[src/rtl/alu_wide_seq_if.sv]
`default_nettype none
// +----------------------------------------------------------------------------+
// | alu_wide_seq_if                                                            |
// | Request/response handshake and ALU-side bus of the wide-ALU sequencer.     |
// | Rev 1.0                                                                    |
// +----------------------------------------------------------------------------+
`ifndef ADD
`define ADD 3'd0
`endif
`ifndef SUB
`define SUB 3'd1
`endif
`ifndef OR
`define OR  3'd2
`endif
`ifndef AND
`define AND 3'd3
`endif
`ifndef XOR
`define XOR 3'd4
`endif

interface alu_wide_seq_if #(
  parameter int XLEN  = 32,
  parameter int WORDS = 2
);
  logic                    req_valid;
  logic                    req_ready;
  logic [2:0]              req_op;
  logic [WORDS*XLEN-1:0]   req_a;
  logic [WORDS*XLEN-1:0]   req_b;
  logic                    rsp_valid;
  logic                    rsp_ready;
  logic [WORDS*XLEN-1:0]   rsp_result;
  logic [3:0]              rsp_status;
  logic [XLEN-1:0]         alu_a;
  logic [XLEN-1:0]         alu_b;
  logic                    alu_c;
  logic [2:0]              alu_op;
  logic [3:0]              alu_status;
  logic [XLEN-1:0]         alu_result;

  modport master (
    output req_valid, req_op, req_a, req_b, rsp_ready, alu_status, alu_result,
    input  req_ready, rsp_valid, rsp_result, rsp_status, alu_a, alu_b, alu_c, alu_op
  );

  modport slave (
    input  req_valid, req_op, req_a, req_b, rsp_ready, alu_status, alu_result,
    output req_ready, rsp_valid, rsp_result, rsp_status, alu_a, alu_b, alu_c, alu_op
  );
endinterface
`default_nettype wire

[src/rtl/alu_wide_seq.sv]
`default_nettype none
// +----------------------------------------------------------------------------+
// | alu_wide_seq                                                               |
// | Runs WORDS*XLEN-bit operations on one XLEN-bit ALU, LSW first, one word    |
// | per clock, chaining carry/borrow between words.                            |
// | Rev 1.0                                                                    |
// +----------------------------------------------------------------------------+
module alu_wide_seq #(
  parameter int XLEN  = 32,
  parameter int WORDS = 2
) (
  input  wire logic         clk,
  input  wire logic         rst_n,
  alu_wide_seq_if.slave     bus
);

  localparam int CW = (WORDS > 1) ? $clog2(WORDS) : 1;

  typedef enum logic [1:0] {
    S_IDLE = 2'd0,
    S_EXEC = 2'd1,
    S_DONE = 2'd2
  } state_t;

  state_t                  r_state;
  state_t                  w_state_nxt;
  logic [2:0]              r_op;
  logic [WORDS*XLEN-1:0]   r_a;
  logic [WORDS*XLEN-1:0]   r_b;
  logic [WORDS*XLEN-1:0]   r_result;
  logic [CW-1:0]           r_cnt;
  logic                    r_carry;
  logic                    r_zacc;
  logic [3:0]              r_status;
  logic                    r_rsp_valid;

  logic                    w_last;
  logic                    w_arith;
  logic                    w_zacc_nxt;
  logic [31:0]             w_base;

  assign w_last     = (r_cnt == CW'(WORDS - 1));
  assign w_arith    = (r_op == `ADD) || (r_op == `SUB);
  assign w_zacc_nxt = r_zacc & bus.alu_status[2];
  assign w_base     = 32'(r_cnt) * 32'(XLEN);

  assign bus.req_ready  = (r_state == S_IDLE);
  assign bus.rsp_valid  = r_rsp_valid;
  assign bus.rsp_result = r_result;
  assign bus.rsp_status = r_status;

  always_ff @(posedge clk or negedge rst_n) begin
    if (!rst_n) begin
      r_state <= S_IDLE;
    end else begin
      r_state <= w_state_nxt;
    end
  end

  // ALU inputs are only driven while a word is being issued; zero/ADD otherwise.
  always_comb begin
    w_state_nxt = r_state;
    bus.alu_a   = '0;
    bus.alu_b   = '0;
    bus.alu_c   = 1'b0;
    bus.alu_op  = `ADD;
    case (r_state)
      S_IDLE: begin
        if (bus.req_valid) begin
          w_state_nxt = S_EXEC;
        end
      end
      S_EXEC: begin
        bus.alu_a  = r_a[w_base +: XLEN];
        bus.alu_b  = r_b[w_base +: XLEN];
        bus.alu_c  = w_arith & r_carry;
        bus.alu_op = r_op;
        if (w_last) begin
          w_state_nxt = S_DONE;
        end
      end
      S_DONE: begin
        if (bus.rsp_ready) begin
          w_state_nxt = S_IDLE;
        end
      end
      default: w_state_nxt = S_IDLE;
    endcase
  end

  always_ff @(posedge clk or negedge rst_n) begin
    if (!rst_n) begin
      r_op        <= `ADD;
      r_a         <= '0;
      r_b         <= '0;
      r_result    <= '0;
      r_cnt       <= '0;
      r_carry     <= 1'b0;
      r_zacc      <= 1'b0;
      r_status    <= '0;
      r_rsp_valid <= 1'b0;
    end else begin
      case (r_state)
        S_IDLE: begin
          if (bus.req_valid) begin
            r_op     <= bus.req_op;
            r_a      <= bus.req_a;
            r_b      <= bus.req_b;
            r_result <= '0;
            r_cnt    <= '0;
            r_carry  <= 1'b0;
            r_zacc   <= 1'b1;
          end
        end
        S_EXEC: begin
          r_result[w_base +: XLEN] <= bus.alu_result;
          r_carry                  <= bus.alu_status[1];
          r_zacc                   <= w_zacc_nxt;
          // Counter parks on the last word; the next accept clears it.
          if (w_last) begin
            r_status    <= {bus.alu_status[3], w_zacc_nxt, bus.alu_status[1], bus.alu_status[0]};
            r_rsp_valid <= 1'b1;
          end else begin
            r_cnt <= r_cnt + CW'(1);
          end
        end
        S_DONE: begin
          if (bus.rsp_ready) begin
            r_rsp_valid <= 1'b0;
          end
        end
        default: begin
          r_rsp_valid <= 1'b0;
        end
      endcase
    end
  end

endmodule
`default_nettype wire

[src/flat_wrapper.sv]
// flat-port wrapper written by rule: the top's interface ports become plain ports
module alu_wide_seq_flat 
#(
  parameter int XLEN  = 32,
  parameter int WORDS = 2
)
  (clk, rst_n, bus_req_valid, bus_req_op, bus_req_a, bus_req_b, bus_rsp_ready, bus_alu_status, bus_alu_result, bus_req_ready, bus_rsp_valid, bus_rsp_result, bus_rsp_status, bus_alu_a, bus_alu_b, bus_alu_c, bus_alu_op);
  alu_wide_seq_if #(.XLEN(XLEN), .WORDS(WORDS)) bus_i ();
  input  wire logic clk;
  input  wire logic rst_n;
  input wire logic [$bits(bus_i.req_valid)-1:0] bus_req_valid;
  input wire logic [$bits(bus_i.req_op)-1:0] bus_req_op;
  input wire logic [$bits(bus_i.req_a)-1:0] bus_req_a;
  input wire logic [$bits(bus_i.req_b)-1:0] bus_req_b;
  input wire logic [$bits(bus_i.rsp_ready)-1:0] bus_rsp_ready;
  input wire logic [$bits(bus_i.alu_status)-1:0] bus_alu_status;
  input wire logic [$bits(bus_i.alu_result)-1:0] bus_alu_result;
  output wire logic [$bits(bus_i.req_ready)-1:0] bus_req_ready;
  output wire logic [$bits(bus_i.rsp_valid)-1:0] bus_rsp_valid;
  output wire logic [$bits(bus_i.rsp_result)-1:0] bus_rsp_result;
  output wire logic [$bits(bus_i.rsp_status)-1:0] bus_rsp_status;
  output wire logic [$bits(bus_i.alu_a)-1:0] bus_alu_a;
  output wire logic [$bits(bus_i.alu_b)-1:0] bus_alu_b;
  output wire logic [$bits(bus_i.alu_c)-1:0] bus_alu_c;
  output wire logic [$bits(bus_i.alu_op)-1:0] bus_alu_op;
  assign bus_i.req_valid = bus_req_valid;
  assign bus_i.req_op = bus_req_op;
  assign bus_i.req_a = bus_req_a;
  assign bus_i.req_b = bus_req_b;
  assign bus_i.rsp_ready = bus_rsp_ready;
  assign bus_i.alu_status = bus_alu_status;
  assign bus_i.alu_result = bus_alu_result;
  assign bus_req_ready = bus_i.req_ready;
  assign bus_rsp_valid = bus_i.rsp_valid;
  assign bus_rsp_result = bus_i.rsp_result;
  assign bus_rsp_status = bus_i.rsp_status;
  assign bus_alu_a = bus_i.alu_a;
  assign bus_alu_b = bus_i.alu_b;
  assign bus_alu_c = bus_i.alu_c;
  assign bus_alu_op = bus_i.alu_op;
  alu_wide_seq #(.XLEN(XLEN), .WORDS(WORDS)) u_core (.clk(clk), .rst_n(rst_n), .bus(bus_i));
endmodule
[config.mk]
export PLATFORM = ihp-sg13g2
export DESIGN_NAME = alu_wide_seq_flat
export DESIGN_NICKNAME = d
export VERILOG_FILES = /design/src/rtl/alu_wide_seq_if.sv /design/src/rtl/alu_wide_seq.sv /design/src/flat_wrapper.sv
export SDC_FILE = /design/constraint.sdc
export NUM_CORES = 1
export LEC_CHECK = 0
export BUFFER_PORTS_ARGS = -buffer_cell sg13g2_buf_2
export CORE_ASPECT_RATIO = 0.7
export CORE_MARGIN = 24
export CORE_UTILIZATION = 45
export CTS_BUF_LIST = sg13g2_buf_8
export DETAILED_ROUTE_END_ITERATION = 10
export PLACE_DENSITY = 0.82
export SLEW_MARGIN = 20
export SYNTH_ARGS = -nofsm -noshare
export SYNTH_HDL_FRONTEND = slang
export SYNTH_SLANG_ARGS = --single-unit
[constraint.sdc]
create_clock -name clk -period 2.3 [get_ports clk]
set_clock_uncertainty 0.2 [all_clocks]
set_input_delay 0.115 -clock clk [delete_from_list [all_inputs] [get_ports clk]]
set_output_delay 0.115 -clock clk [all_outputs]
set_load 0.05 [all_outputs]
# Word-level counts from Yosys, hierarchy flattened
# Index checks and enable logic that the tools add are counted.
[word_totals]
mem_bits_rw = 0
reg_bits = 205
latchBits = 0
mem_count = 0
word_cells = 54
in_bits = 171
romBits = 0
out_inout_bits = 138
[classes]
n_bitwise = 3
reduce_logical = 9
muxes = 20
n_eq_ne = 6
mul = 0
div = 0
n_shift = 4
order_cmp = 0
addsub = 2
[op_table]
columns = ["operator", "count"]
rows = [
  ["case mux 64 bit (2 select lines)", 1],
  ["indexed part select 64 x 7 -> 32 bit", 2],
  ["bitwise mux 64 bit", 1],
  ["two-way mux 32 bit", 2],
  ["two-way mux 64 bit", 1],
  ["variable shift 32 x 34 -> 64 bit, first input constant", 1],
  ["indexed part select 32 x 34 -> 64 bit", 1],
  ["negation 6 -> 34 bit", 1],
  ["two-way mux 1 bit", 6],
  ["two-way mux 2 bit", 3],
  ["case mux 1 bit (2 select lines)", 3],
  ["case mux 2 bit (3 select lines)", 1],
  ["AND reduction 2 bit", 3],
  ["AND reduction 3 bit", 2],
  ["!= test 2 bit, second input constant", 2],
  ["equality test 3 x 1 -> 1 bit, second input constant", 1],
  ["logical NOT 3 bit", 1],
  ["two-way mux 3 bit", 1],
  ["case mux 1 bit (3 select lines)", 1],
  ["AND 1 bit", 2],
  ["equality test 2 x 1 -> 1 bit, second input constant", 1],
  ["equality test 2 bit, second input constant", 1],
  ["logical NOT 2 bit", 1],
  ["!= test 2 x 1 -> 1 bit, second input constant", 1],
  ["4 further kinds", 4],
]

# Logic depth before layout (Yosys ltp)
# Gate-level depths: netlist of run 1.
[depth]
ltp_word = 4
depth_mapped = 7
ltp_nobuf = 3

# Worst setup path after synthesis of run 1
# OpenSTA, ideal clock, no wires.
[synth_timing]
kind = "register -> output"
from = "reg u_core.r_state[1]"
to = "out bus_alu_c"
setup_slack_ps = 895
t_arrival_ps = 1090
path_stages_with_launch = 5
path_buffers = 2
path_cell_list = "dfrbpq_1 -> buf_8 -> nand2b_1 -> buf_2 -> nor4_1"
[synth_via]
elab_chain_cells = 2
[synth_lines]
columns = ["item", "line", "text"]
rows = [
  ["start, declared", "alu_wide_seq.sv:25", "state_t r_state;"],
  ["start signal, assigned", "alu_wide_seq.sv:56", "r_state <= w_state_nxt;"],
  ["equality test 2 x 1 -> 1 bit", "alu_wide_seq.sv:67", "case (r_state)"],
  ["two-way mux 1 bit", "alu_wide_seq.sv:67", ""],
  ["end, declared", "flat_wrapper.sv:24", "output wire logic [$bits(bus_i.alu_c)-1:0] bus_alu_c;"],
]
# Every way passes these cells.

# Worst setup path after layout of run 1
[layout_timing]
from = "reg u_core.r_state[0]"
to = "out bus_alu_b[13]"
[layout_via]
elab_chain_cells = 2
[layout_lines]
columns = ["item", "line", "text"]
rows = [
  ["equality test 2 x 1 -> 1 bit", "alu_wide_seq.sv:67", ""],
  ["two-way mux 32 bit", "alu_wide_seq.sv:67", ""],
  ["end, declared", "flat_wrapper.sv:23", "output wire logic [$bits(bus_i.alu_b)-1:0] bus_alu_b;"],
]
# Every way passes these cells.

==> results.sh, run 1 <==
export IMPL_slew_headroom=0.833
export IMPL_pwr_share_clk=0.120
export IMPL_yosysWarnings=1
export IMPL_fin_tns_setup_ns=0
export IMPL_insertion_delay_ns=0.27
export IMPL_detail_route_antenna_nets=0
export IMPL_clkSlewWorstSetupHoldPaths_ns=0.03
export IMPL_drc=0
export IMPL_power_leakage_uw=1.07
export IMPL_finalNetCount=1605
export IMPL_cts_buffers_inserted=31
export IMPL_finalWirelength_mm=48.2
export IMPL_synth_cell_type_count=22
export IMPL_dpl_cell_area_sq_mm=0.0202
export IMPL_cts_hold_buf=169
export IMPL_post_cts_setup_buffers=0
export IMPL_synth_cell_area_sq_mm=0.0174
export IMPL_vias=8678
export IMPL_critPathKind="reg2out"
export IMPL_cts_buffer_depth=3
export IMPL_cp_slowest_cell="nand2b_1"
export IMPL_critical_path_peak_fanout=8
export IMPL_fp_dieH_um=213
export IMPL_synth_seq_cells=205
export IMPL_worstMarginPinSlew_ns=0.418
export IMPL_sw_frac_of_total=0.345
export IMPL_seq_power_share=0.489
export IMPL_cts_resized=0
export IMPL_fin_crit_ns=2.00
export IMPL_drtIter0Drc=733
export IMPL_syn_num_nets=1025
export IMPL_period_share=0.868
export IMPL_viasPerCell=6.05
export IMPL_p_switching_uw=5720
export IMPL_cp_common_cell="buf_1"
export IMPL_grt_max_degree=9
export IMPL_startpoint_type="register"
export IMPL_slew_violations=0
export IMPL_core_area_sq_mm=0.0373
export IMPL_io_buffers=308
export IMPL_p_comb_frac=0.392
export IMPL_reg2reg_from="u_core.r_state[0]"
export IMPL_cp_top_family="buffers and inverters"
export IMPL_start_util=0.467
export IMPL_diodes=0
export IMPL_p_int_uw=10800
export IMPL_cp_arrival_ns=1.68
export IMPL_rows=42
export IMPL_drv_cap=0
export IMPL_r2r_cells=6
export IMPL_rsz0062_at_grt="no"
export IMPL_cpPeakStageDelay_ns=0.29
export IMPL_drt_pass1_iter_count=5
export IMPL_postLayoutCellArea_sq_mm=0.0237
export IMPL_setup_violations=0
export IMPL_io_pins=309
export IMPL_ir_worst_vdd_v=0.00982
export IMPL_hold_class="in2async"
export IMPL_cts_tree="done"
export IMPL_cts_root_buf="buf_8"
export IMPL_design_die_area_sq_mm=0.0601
export IMPL_placed_cells=1232
export IMPL_antenna_found_initial=0
export IMPL_die_w_um=283
export IMPL_fin_cells=1435
export IMPL_cp_cell_sequence="buf_1, nand2b_1, buf_1, buf_1, a21oi_1, buf_2"
export IMPL_ctsHtreeMaxLevel=2
export IMPL_cp_buffers_inverters=4
export IMPL_status="completed"
export IMPL_hold_violations=0
export IMPL_gp_congestion=0.610
export IMPL_track_usage=0.101
export IMPL_syn2layout_area_growth_pct=36.4
export IMPL_synth_cells=854
export IMPL_grt_pass1_vias=8949
export IMPL_avgSynthCellArea_sq_um=20.4
export IMPL_end_kind="primary output"
export IMPL_required_ns=1.99
export IMPL_wire_per_inst_um=33.6
export IMPL_rr_endpoint="u_core.bus.rsp_result[49]"
export IMPL_drv_fanout=0
export IMPL_place_detailed_hpwl_mm=34.2
export IMPL_whs_ns=0.0434
export IMPL_drive_gt1_frac=0.252
export IMPL_fmax_mhz=501
export IMPL_taps=0
export IMPL_grt_ovfl_total=0
export IMPL_grt_pass1_wl_mm=69.8
export IMPL_synth_sequential_area_ratio=0.577
export IMPL_power_density_mw_per_mm2=697
export IMPL_regToRegSetupSlack_ns=0.75
export IMPL_numClockSinks=205
## cell usage after synthesis (all sizes together)
cell type / count / share of area
a21o: 1 / 0.00073
a22oi: 64 / 0.040
nor2: 5 / 0.0023
buf: 66 / 0.063
nand2b: 66 / 0.035
o21ai: 69 / 0.036
nor2b: 35 / 0.018
dfrbpq: 205 / 0.58
and2: 4 / 0.0021
nand3b: 1 / 0.00073
inv: 67 / 0.021
mux2: 134 / 0.14
a21oi: 66 / 0.034
nor4: 1 / 0.00063
nand2: 70 / 0.029
## worst max path at each step
stage               cells after the start  slack (ns)             to         startpoint
floorplan                               4        0.90      bus_alu_c  u_core.r_state[1]
global placement                        7        0.67  bus_alu_a[18]       u_core.r_cnt
detailed placement                      6        0.58  bus_alu_a[25]  u_core.r_state[0]
CTS                                     6        0.27  bus_alu_a[25]  u_core.r_state[0]
global route                            7        0.15  bus_alu_a[17]       u_core.r_cnt
finish                                  6        0.30  bus_alu_b[13]  u_core.r_state[0]
## worst reg2reg max path, delay by kind of cell (launching register included)
kind	cells	stage delay, ns
and+or+nand+nor	1	0.23
AOI/OAI and AO/OA	2	0.17
DFF	1	0.20
buffers and inverters	3	0.62
## cell families (layout without fill, tap and decap cells)
| group | Yosys count | in the layout | synth area share |
|---|---|---|---|
| muxes | 134 | 134 | 0.140 |
| DFF | 205 | 205 | 0.577 |
| buffers and inverters | 133 | 714 | 0.0838 |
| and+or+nand+nor | 182 | 182 | 0.0881 |
| AOI/OAI and AO/OA | 200 | 200 | 0.111 |
## cell type report
cell class,instances,area (sq um)
Timing Repair Buffer,613,6630
Sequential cell,205,10000
Clock buffer,34,802
Multi-Input combinational cell,516,5900
Fill cell,1676,13500
Inverter,67,365
## sequential cells by signal, indices dropped and copies added, names as in the netlist
| signal | flops |
|---|---|
| u_core.r_carry | 1 |
| u_core.r_state | 2 |
| u_core.r_op | 3 |
| u_core.bus.rsp_status | 4 |
| u_core.r_cnt | 1 |
| u_core.r_b | 64 |
| u_core.bus.rsp_result | 64 |
| u_core.r_zacc | 1 |
| u_core.bus.rsp_valid | 1 |
| u_core.r_a | 64 |
## power by group through the flow
stage          registers (uW)  logic (uW)  clock network [uW]
2_1_floorplan            8800        3750                   0
3_3_place_gp             8030        6060                   0
3_5_place_dp             8080        6170                   0
4_1_cts                  8050        6370                1970
5_1_grt                  8210        6890                2110
6_report                 8090        6490                1980
## metal layers
metal | wire length, um | track usage
Metal2 | 26100 | 0.257
Metal4 | 1680 | 0.00308
Metal5 | 10 | 0
Metal3 | 20400 | 0.155
## per-stage QoR
step           setup slack [ns]  utilization  total power, uW
5_1_grt                   0.152        0.637            17200
4_1_cts                   0.272        0.637            16400
2_1_floorplan             0.895            -            12500
3_3_place_gp              0.673        0.541            14100
3_5_place_dp              0.581        0.541            14300
6_report                  0.304        0.637            16600
## layout by cell type, fill, tap and decap left out, drive strengths merged
cell         count
a21o             1
nor2b           35
mux2           134
inv             67
dfrbpq         205
o21ai           69
nand2b          66
nor4             1
nand3b           1
and2             4
a22oi           64
nand2           70
dlygate4sd3    169
buf            478
a21oi           66
nor2             5
Power figures use the tool's default switching activity.
==> inputs of run 2 (changes only) <==
==> constraint.sdc (replaced) <==
create_clock -name clk -period 2.3 [get_ports clk]
set_clock_uncertainty 0.2 [all_clocks]
set_input_delay 0.115 -clock clk [delete_from_list [all_inputs] [get_ports clk]]
set_output_delay 0.115 -clock clk [all_outputs]
set_load 0.01 [all_outputs]
==> run 2 against run 1 <==
Die area unchanged. Wire length shrank 3.0%. Register-to-register slack got worse by 0.14 ns. Sequential power down 0.5%. Sequential cell count is the same. Global-route usage decreased by 0.26 points. Sequential share of layout area is 0.097 points higher. Cell count down 0.35%. Utilization fell by 0.15 points. Clock power barely moved. Worst setup slack improved by 0.036 ns.
==> results.sh, run 2 (same netlist as run 1, synthesis figures left out) <==
export IMPL_status="completed"
export IMPL_startpoint_type="register"
export IMPL_fin_tns_setup_ns=0
export IMPL_track_usage=0.0984
export IMPL_cp_arrival_ns=1.64
export IMPL_cts_resized=0
export IMPL_vias=8485
export IMPL_diodes=0
export IMPL_drtIter0Drc=430
export IMPL_cp_cell_sequence="buf_1, nand2b_1, buf_4, buf_1, a21oi_1, buf_2"
export IMPL_p_switching_uw=4050
export IMPL_taps=0
export IMPL_power_leakage_uw=1.07
export IMPL_p_int_uw=10800
export IMPL_pwr_share_clk=0.133
export IMPL_slew_headroom=0.840
export IMPL_fmax_mhz=510
export IMPL_hold_violations=0
export IMPL_cpPeakStageDelay_ns=0.38
export IMPL_critPathKind="reg2out"
export IMPL_layout_commonest_cell="buf_2"
export IMPL_numClockSinks=205
export IMPL_final_cell_mix="buf_2, dfrbpq_1, dlygate4sd3_1, mux2_1, buf_1"
export IMPL_end_kind="primary output"
export IMPL_critical_path_peak_fanout=8
export IMPL_cts_buffer_depth=3
export IMPL_sw_frac_of_total=0.273
export IMPL_power_density_mw_per_mm2=626
export IMPL_grt_max_degree=9
export IMPL_grt_pass1_wl_mm=68.3
export IMPL_worstMarginPinSlew_ns=0.400
export IMPL_cp_slowest_cell="nand2b_1"
export IMPL_totalPowerFinal_uw=14800
export IMPL_cts_root_buf="buf_8"
export IMPL_cp_common_cell="buf_1"
export IMPL_finalNetCount=1600
export IMPL_drv_fanout=0
export IMPL_rsz0062_at_grt="no"
export IMPL_setup_violations=0
export IMPL_ctsHtreeMaxLevel=2
export IMPL_fp_dieH_um=213
export IMPL_finalWirelength_mm=46.8
export IMPL_post_cts_setup_buffers=0
export IMPL_slew_violations=0
export IMPL_wire_per_inst_um=32.7
export IMPL_ir_worst_vdd_v=0.0212
export IMPL_design_die_area_sq_mm=0.0601
export IMPL_seq_power_share=0.543
export IMPL_die_w_um=283
export IMPL_io_buffers=308
export IMPL_drc=0
export IMPL_place_detailed_hpwl_mm=33.4
export IMPL_rows=42
export IMPL_p_comb_frac=0.324
export IMPL_hold_class="in2async"
export IMPL_core_area_sq_mm=0.0373
export IMPL_cts_tree="done"
export IMPL_io_pins=309
export IMPL_drive_gt1_frac=0.255
export IMPL_fin_crit_ns=1.96
export IMPL_detail_route_antenna_nets=0
export IMPL_gp_congestion=0.607
export IMPL_drt_pass1_iter_count=8
export IMPL_grt_ovfl_total=0
export IMPL_period_share=0.852
export IMPL_grt_pass1_vias=8890
export IMPL_drv_cap=0
export IMPL_clkSlewWorstSetupHoldPaths_ns=0.03
export IMPL_insertion_delay_ns=0.26
export IMPL_required_ns=1.99
export IMPL_syn2layout_area_growth_pct=36.1
export IMPL_viasPerCell=5.93
export IMPL_antenna_found_initial=0
export IMPL_start_util=0.467
export IMPL_cts_buffers_inserted=31
-- run 2: cell types whose count changed in the layout (fill, tap and decap cells not counted) --
cell | before | now
buf_8 | 37 | 35
buf_1 | 120 | 112
buf_2 | 318 | 322
buf_4 | 3 | 4
-- run 2: timing repair --
item	4_1_cts	5_1_grt
hold endpoints to repair	205	0
hold buffers	169	0
endpoints found under the setup margin	0	0
-- run 2: worst paths after layout --
kind | start | to | slack [ns] | cells past startpoint
max | u_core.r_state[0] | bus_alu_b[21] | 0.34 | 6
min | rst_n | u_core.r_b[25] | 0.02 | 2
max reg2reg | u_core.r_state[0] | u_core.bus.rsp_result[42] | 0.61 | 7
min reg2reg | u_core.r_state[0] | u_core.r_zacc | 0.09 | 1
max in group asynchronous | rst_n | u_core.r_a[18] | 1.27 | 4
min in group clk | u_core.r_state[0] | u_core.r_zacc | 0.09 | 1
-- run 2: power groups by stage --
stage                     Clock (uW)  Combinational, uW  Sequential (uW)
final                           1970               4800             8050
after global routing            2100               5220             8180
after CTS                       1970               4720             8030
after detailed placement           0               4510             8060
after global placement             0               4400             8010
after floorplan                    0               3020             7940
-- run 2: final cells by class --
type	count	area (sq um)
clock buffers	34	802
fillers	1706	13600
inverters	67	365
multi-input cells	516	5900
flip-flops and latches	205	10000
repair buffers	608	6580
-- run 2: through the flow --
| step | worst slack (ns) | hold WS [ns] | instance area (sq um) | instances | utilization |
|---|---|---|---|---|---|
| after detailed placement | 0.605 | 0.0826 | 20100 | 1227 | 0.540 |
| final | 0.341 | 0.0221 | 23700 | 1430 | 0.636 |
| after global routing | 0.177 | 0.0197 | 23700 | 1430 | 0.636 |
| after global placement | 0.601 | 0.0754 | 20100 | 1227 | 0.540 |
| after floorplan | 1.15 | 0.0106 | 17400 | 854 | - |
| after CTS | 0.303 | 0.0139 | 23700 | 1430 | 0.636 |
-- run 2: metal layers --
metal	routed length [um]	GRT usage
Metal5	43	0
Metal4	1740	0.00344
Metal3	19700	0.150
Metal2	25200	0.252
-- run 2: worst max-delay path: cells and delay by family, from the launching register on --
kind | cells | cell delay (ns)
buffers and inverters | 4 | 0.67
DFF | 1 | 0.20
AOI/OAI and AO/OA | 1 | 0.15
and+or+nand+nor | 1 | 0.38
==> inputs of run 3 (changes only) <==
--- a/config.mk
+++ b/config.mk
@@ -8,10 +8,10 @@
 export BUFFER_PORTS_ARGS = -buffer_cell sg13g2_buf_2
 export CORE_ASPECT_RATIO = 0.7
 export CORE_MARGIN = 24
-export CORE_UTILIZATION = 45
+export CORE_UTILIZATION = 58
 export CTS_BUF_LIST = sg13g2_buf_8
 export DETAILED_ROUTE_END_ITERATION = 10
-export PLACE_DENSITY = 0.82
+export PLACE_DENSITY = 0.95
 export SLEW_MARGIN = 20
 export SYNTH_ARGS = -nofsm -noshare
 export SYNTH_HDL_FRONTEND = slang
==> run 3 against run 2 <==
Worst setup slack got worse by 0.076 ns. Total power up 3.0%. Critical path depth rose by 1. Register-to-register slack worse by 0.02 ns. Global-route usage is 4.5 points higher. First-iteration DRC count up 140%. Combinational power rose by 6.0%. Cell count fell by 0.28%. Non-clock buffer count fell by 4. Sequential cell count is the same. Clock power is essentially flat. Fmax shrank 3.8%. Critical path type unchanged.
==> results.sh, run 3 (same netlist as run 1, synthesis figures left out) <==
export IMPL_power_density_mw_per_mm2=647
export IMPL_startpoint_type="register"
export IMPL_design_die_area_sq_mm=0.0492
export IMPL_pre_cts_ws_ns=0.623
export IMPL_numClockSinks=205
export IMPL_fmax_mhz=491
export IMPL_r2r_cells=5
export IMPL_drtIter0Drc=1030
export IMPL_detail_route_antenna_nets=0
export IMPL_regToRegSetupSlack_ns=0.59
export IMPL_layout_commonest_cell="buf_2"
export IMPL_diodes=0
export IMPL_cts_buffer_depth=3
export IMPL_rr_endpoint="u_core.r_a[36]"
export IMPL_io_pins=309
export IMPL_syn2layout_area_growth_pct=35.6
export IMPL_rsz0062_at_grt="no"
export IMPL_gp_congestion=0.613
export IMPL_reg2reg_from="u_core.r_state[0]"
export IMPL_power_leakage_uw=0.587
export IMPL_ctsHtreeMaxLevel=2
export IMPL_required_ns=1.99
export IMPL_slew_violations=0
export IMPL_seq_power_share=0.536
export IMPL_fin_crit_ns=2.04
export IMPL_ir_worst_vdd_v=0.0125
export IMPL_worstMarginPinSlew_ns=0.356
export IMPL_postLayoutCoreUtil=0.815
export IMPL_antenna_found_initial=0
export IMPL_io_buffers=308
export IMPL_whs_ns=0.0679
export IMPL_viasPerCell=6.77
export IMPL_vias=9658
export IMPL_end_kind="primary output"
export IMPL_drv_fanout=0
export IMPL_hold_violations=0
export IMPL_clkSlewWorstSetupHoldPaths_ns=0.03
export IMPL_grt_ovfl_total=0
export IMPL_slew_headroom=0.858
export IMPL_grt_pass1_vias=9361
export IMPL_track_usage=0.143
export IMPL_setup_violations=0
export IMPL_critPathKind="reg2out"
export IMPL_cts_tree="done"
export IMPL_drv_cap=0
export IMPL_start_util=0.601
export IMPL_p_int_uw=10700
export IMPL_cts_root_buf="buf_8"
export IMPL_drc=0
export IMPL_grt_max_degree=9
export IMPL_drt_pass1_iter_count=5
export IMPL_placed_cells=1223
export IMPL_wire_per_inst_um=38.9
export IMPL_die_w_um=255
export IMPL_critical_path_peak_fanout=8
export IMPL_place_detailed_hpwl_mm=34.3
export IMPL_hold_class="in2async"
export IMPL_drive_gt1_frac=0.245
export IMPL_finalWirelength_mm=55.5
export IMPL_pwr_share_clk=0.131
export IMPL_grt_pass1_wl_mm=78.7
export IMPL_status="completed"
export IMPL_core_area_sq_mm=0.0289
export IMPL_post_cts_setup_buffers=0
export IMPL_taps=0
export IMPL_p_switching_uw=4520
export IMPL_p_comb_frac=0.334
export IMPL_fp_dieH_um=193
export IMPL_regArea_sq_mm=0.0100
export IMPL_cts_buffers_inserted=31
export IMPL_rows=37
export IMPL_fin_tns_setup_ns=0
export IMPL_sw_frac_of_total=0.296
export IMPL_cp_arrival_ns=1.72
export IMPL_fin_cells=1426
export IMPL_multi_input_area_sq_mm=0.00590
export IMPL_cts_hold_buf=169
export IMPL_layout_setup_ws_ns=0.264
export IMPL_period_share=0.885
export IMPL_finalNetCount=1596
export IMPL_insertion_delay_ns=0.25
export IMPL_final_cell_mix="buf_2, dfrbpq_1, dlygate4sd3_1, mux2_1, buf_1"
export IMPL_nFillCells=884
export IMPL_cts_resized=0
run 3: critical path, cell delays in order (launching register included):
cell      delay (ns)
dfrbpq_1        0.21
buf_1           0.24
buf_1           0.21
buf_1           0.19
buf_1           0.21
nand2_1         0.12
a21oi_1         0.15
buf_2           0.13
run 3: metal layers:
metal / wire length, um / up-vias / global-route usage
Metal1: - / 4215 / -
Metal3: 21300 / 679 / 0.195
Metal5: 36 / - / 0
Metal2: 28900 / 4754 / 0.380
Metal4: 5290 / 10 / 0.0232
run 3: cell type report:
| cell class | count | share of cell area |
|---|---|---|
| inverter | 67 | 0.0155 |
| multi-input combinational | 516 | 0.250 |
| clock buffer | 34 | 0.0340 |
| timing repair buffer | 604 | 0.275 |
| sequential | 205 | 0.426 |
run 3: how the worst max path moves through the flow:
stage / start / cells after the start / to / slack [ns]
finish: u_core.r_cnt / 7 / bus_alu_b[6] / 0.26
detailed placement: u_core.r_state[0] / 6 / bus_alu_b[12] / 0.62
global placement: u_core.r_state[0] / 6 / bus_alu_b[12] / 0.67
CTS: u_core.r_state[0] / 6 / bus_alu_b[12] / 0.33
global route: u_core.r_cnt / 7 / bus_alu_b[6] / 0.17
floorplan: u_core.r_state[1] / 7 / u_core.r_op[1] / 1.15
run 3: per-stage QoR:
step | area (sq um) | power, uW
floorplan | 17400 | 11000
global placement | 20000 | 12300
detailed placement | 20000 | 12600
CTS | 23600 | 14700
global route | 23600 | 15800
finish | 23600 | 15300
run 3: power groups by stage:
| stage | combinational, uW | sequential [uW] | clock [uW] |
|---|---|---|---|
| after global routing | 5420 | 8270 | 2110 |
| after floorplan | 3020 | 7940 | 0 |
| after detailed placement | 4530 | 8060 | 0 |
| after global placement | 4320 | 7990 | 0 |
| final | 5090 | 8170 | 2000 |
| after CTS | 4760 | 8040 | 1950 |
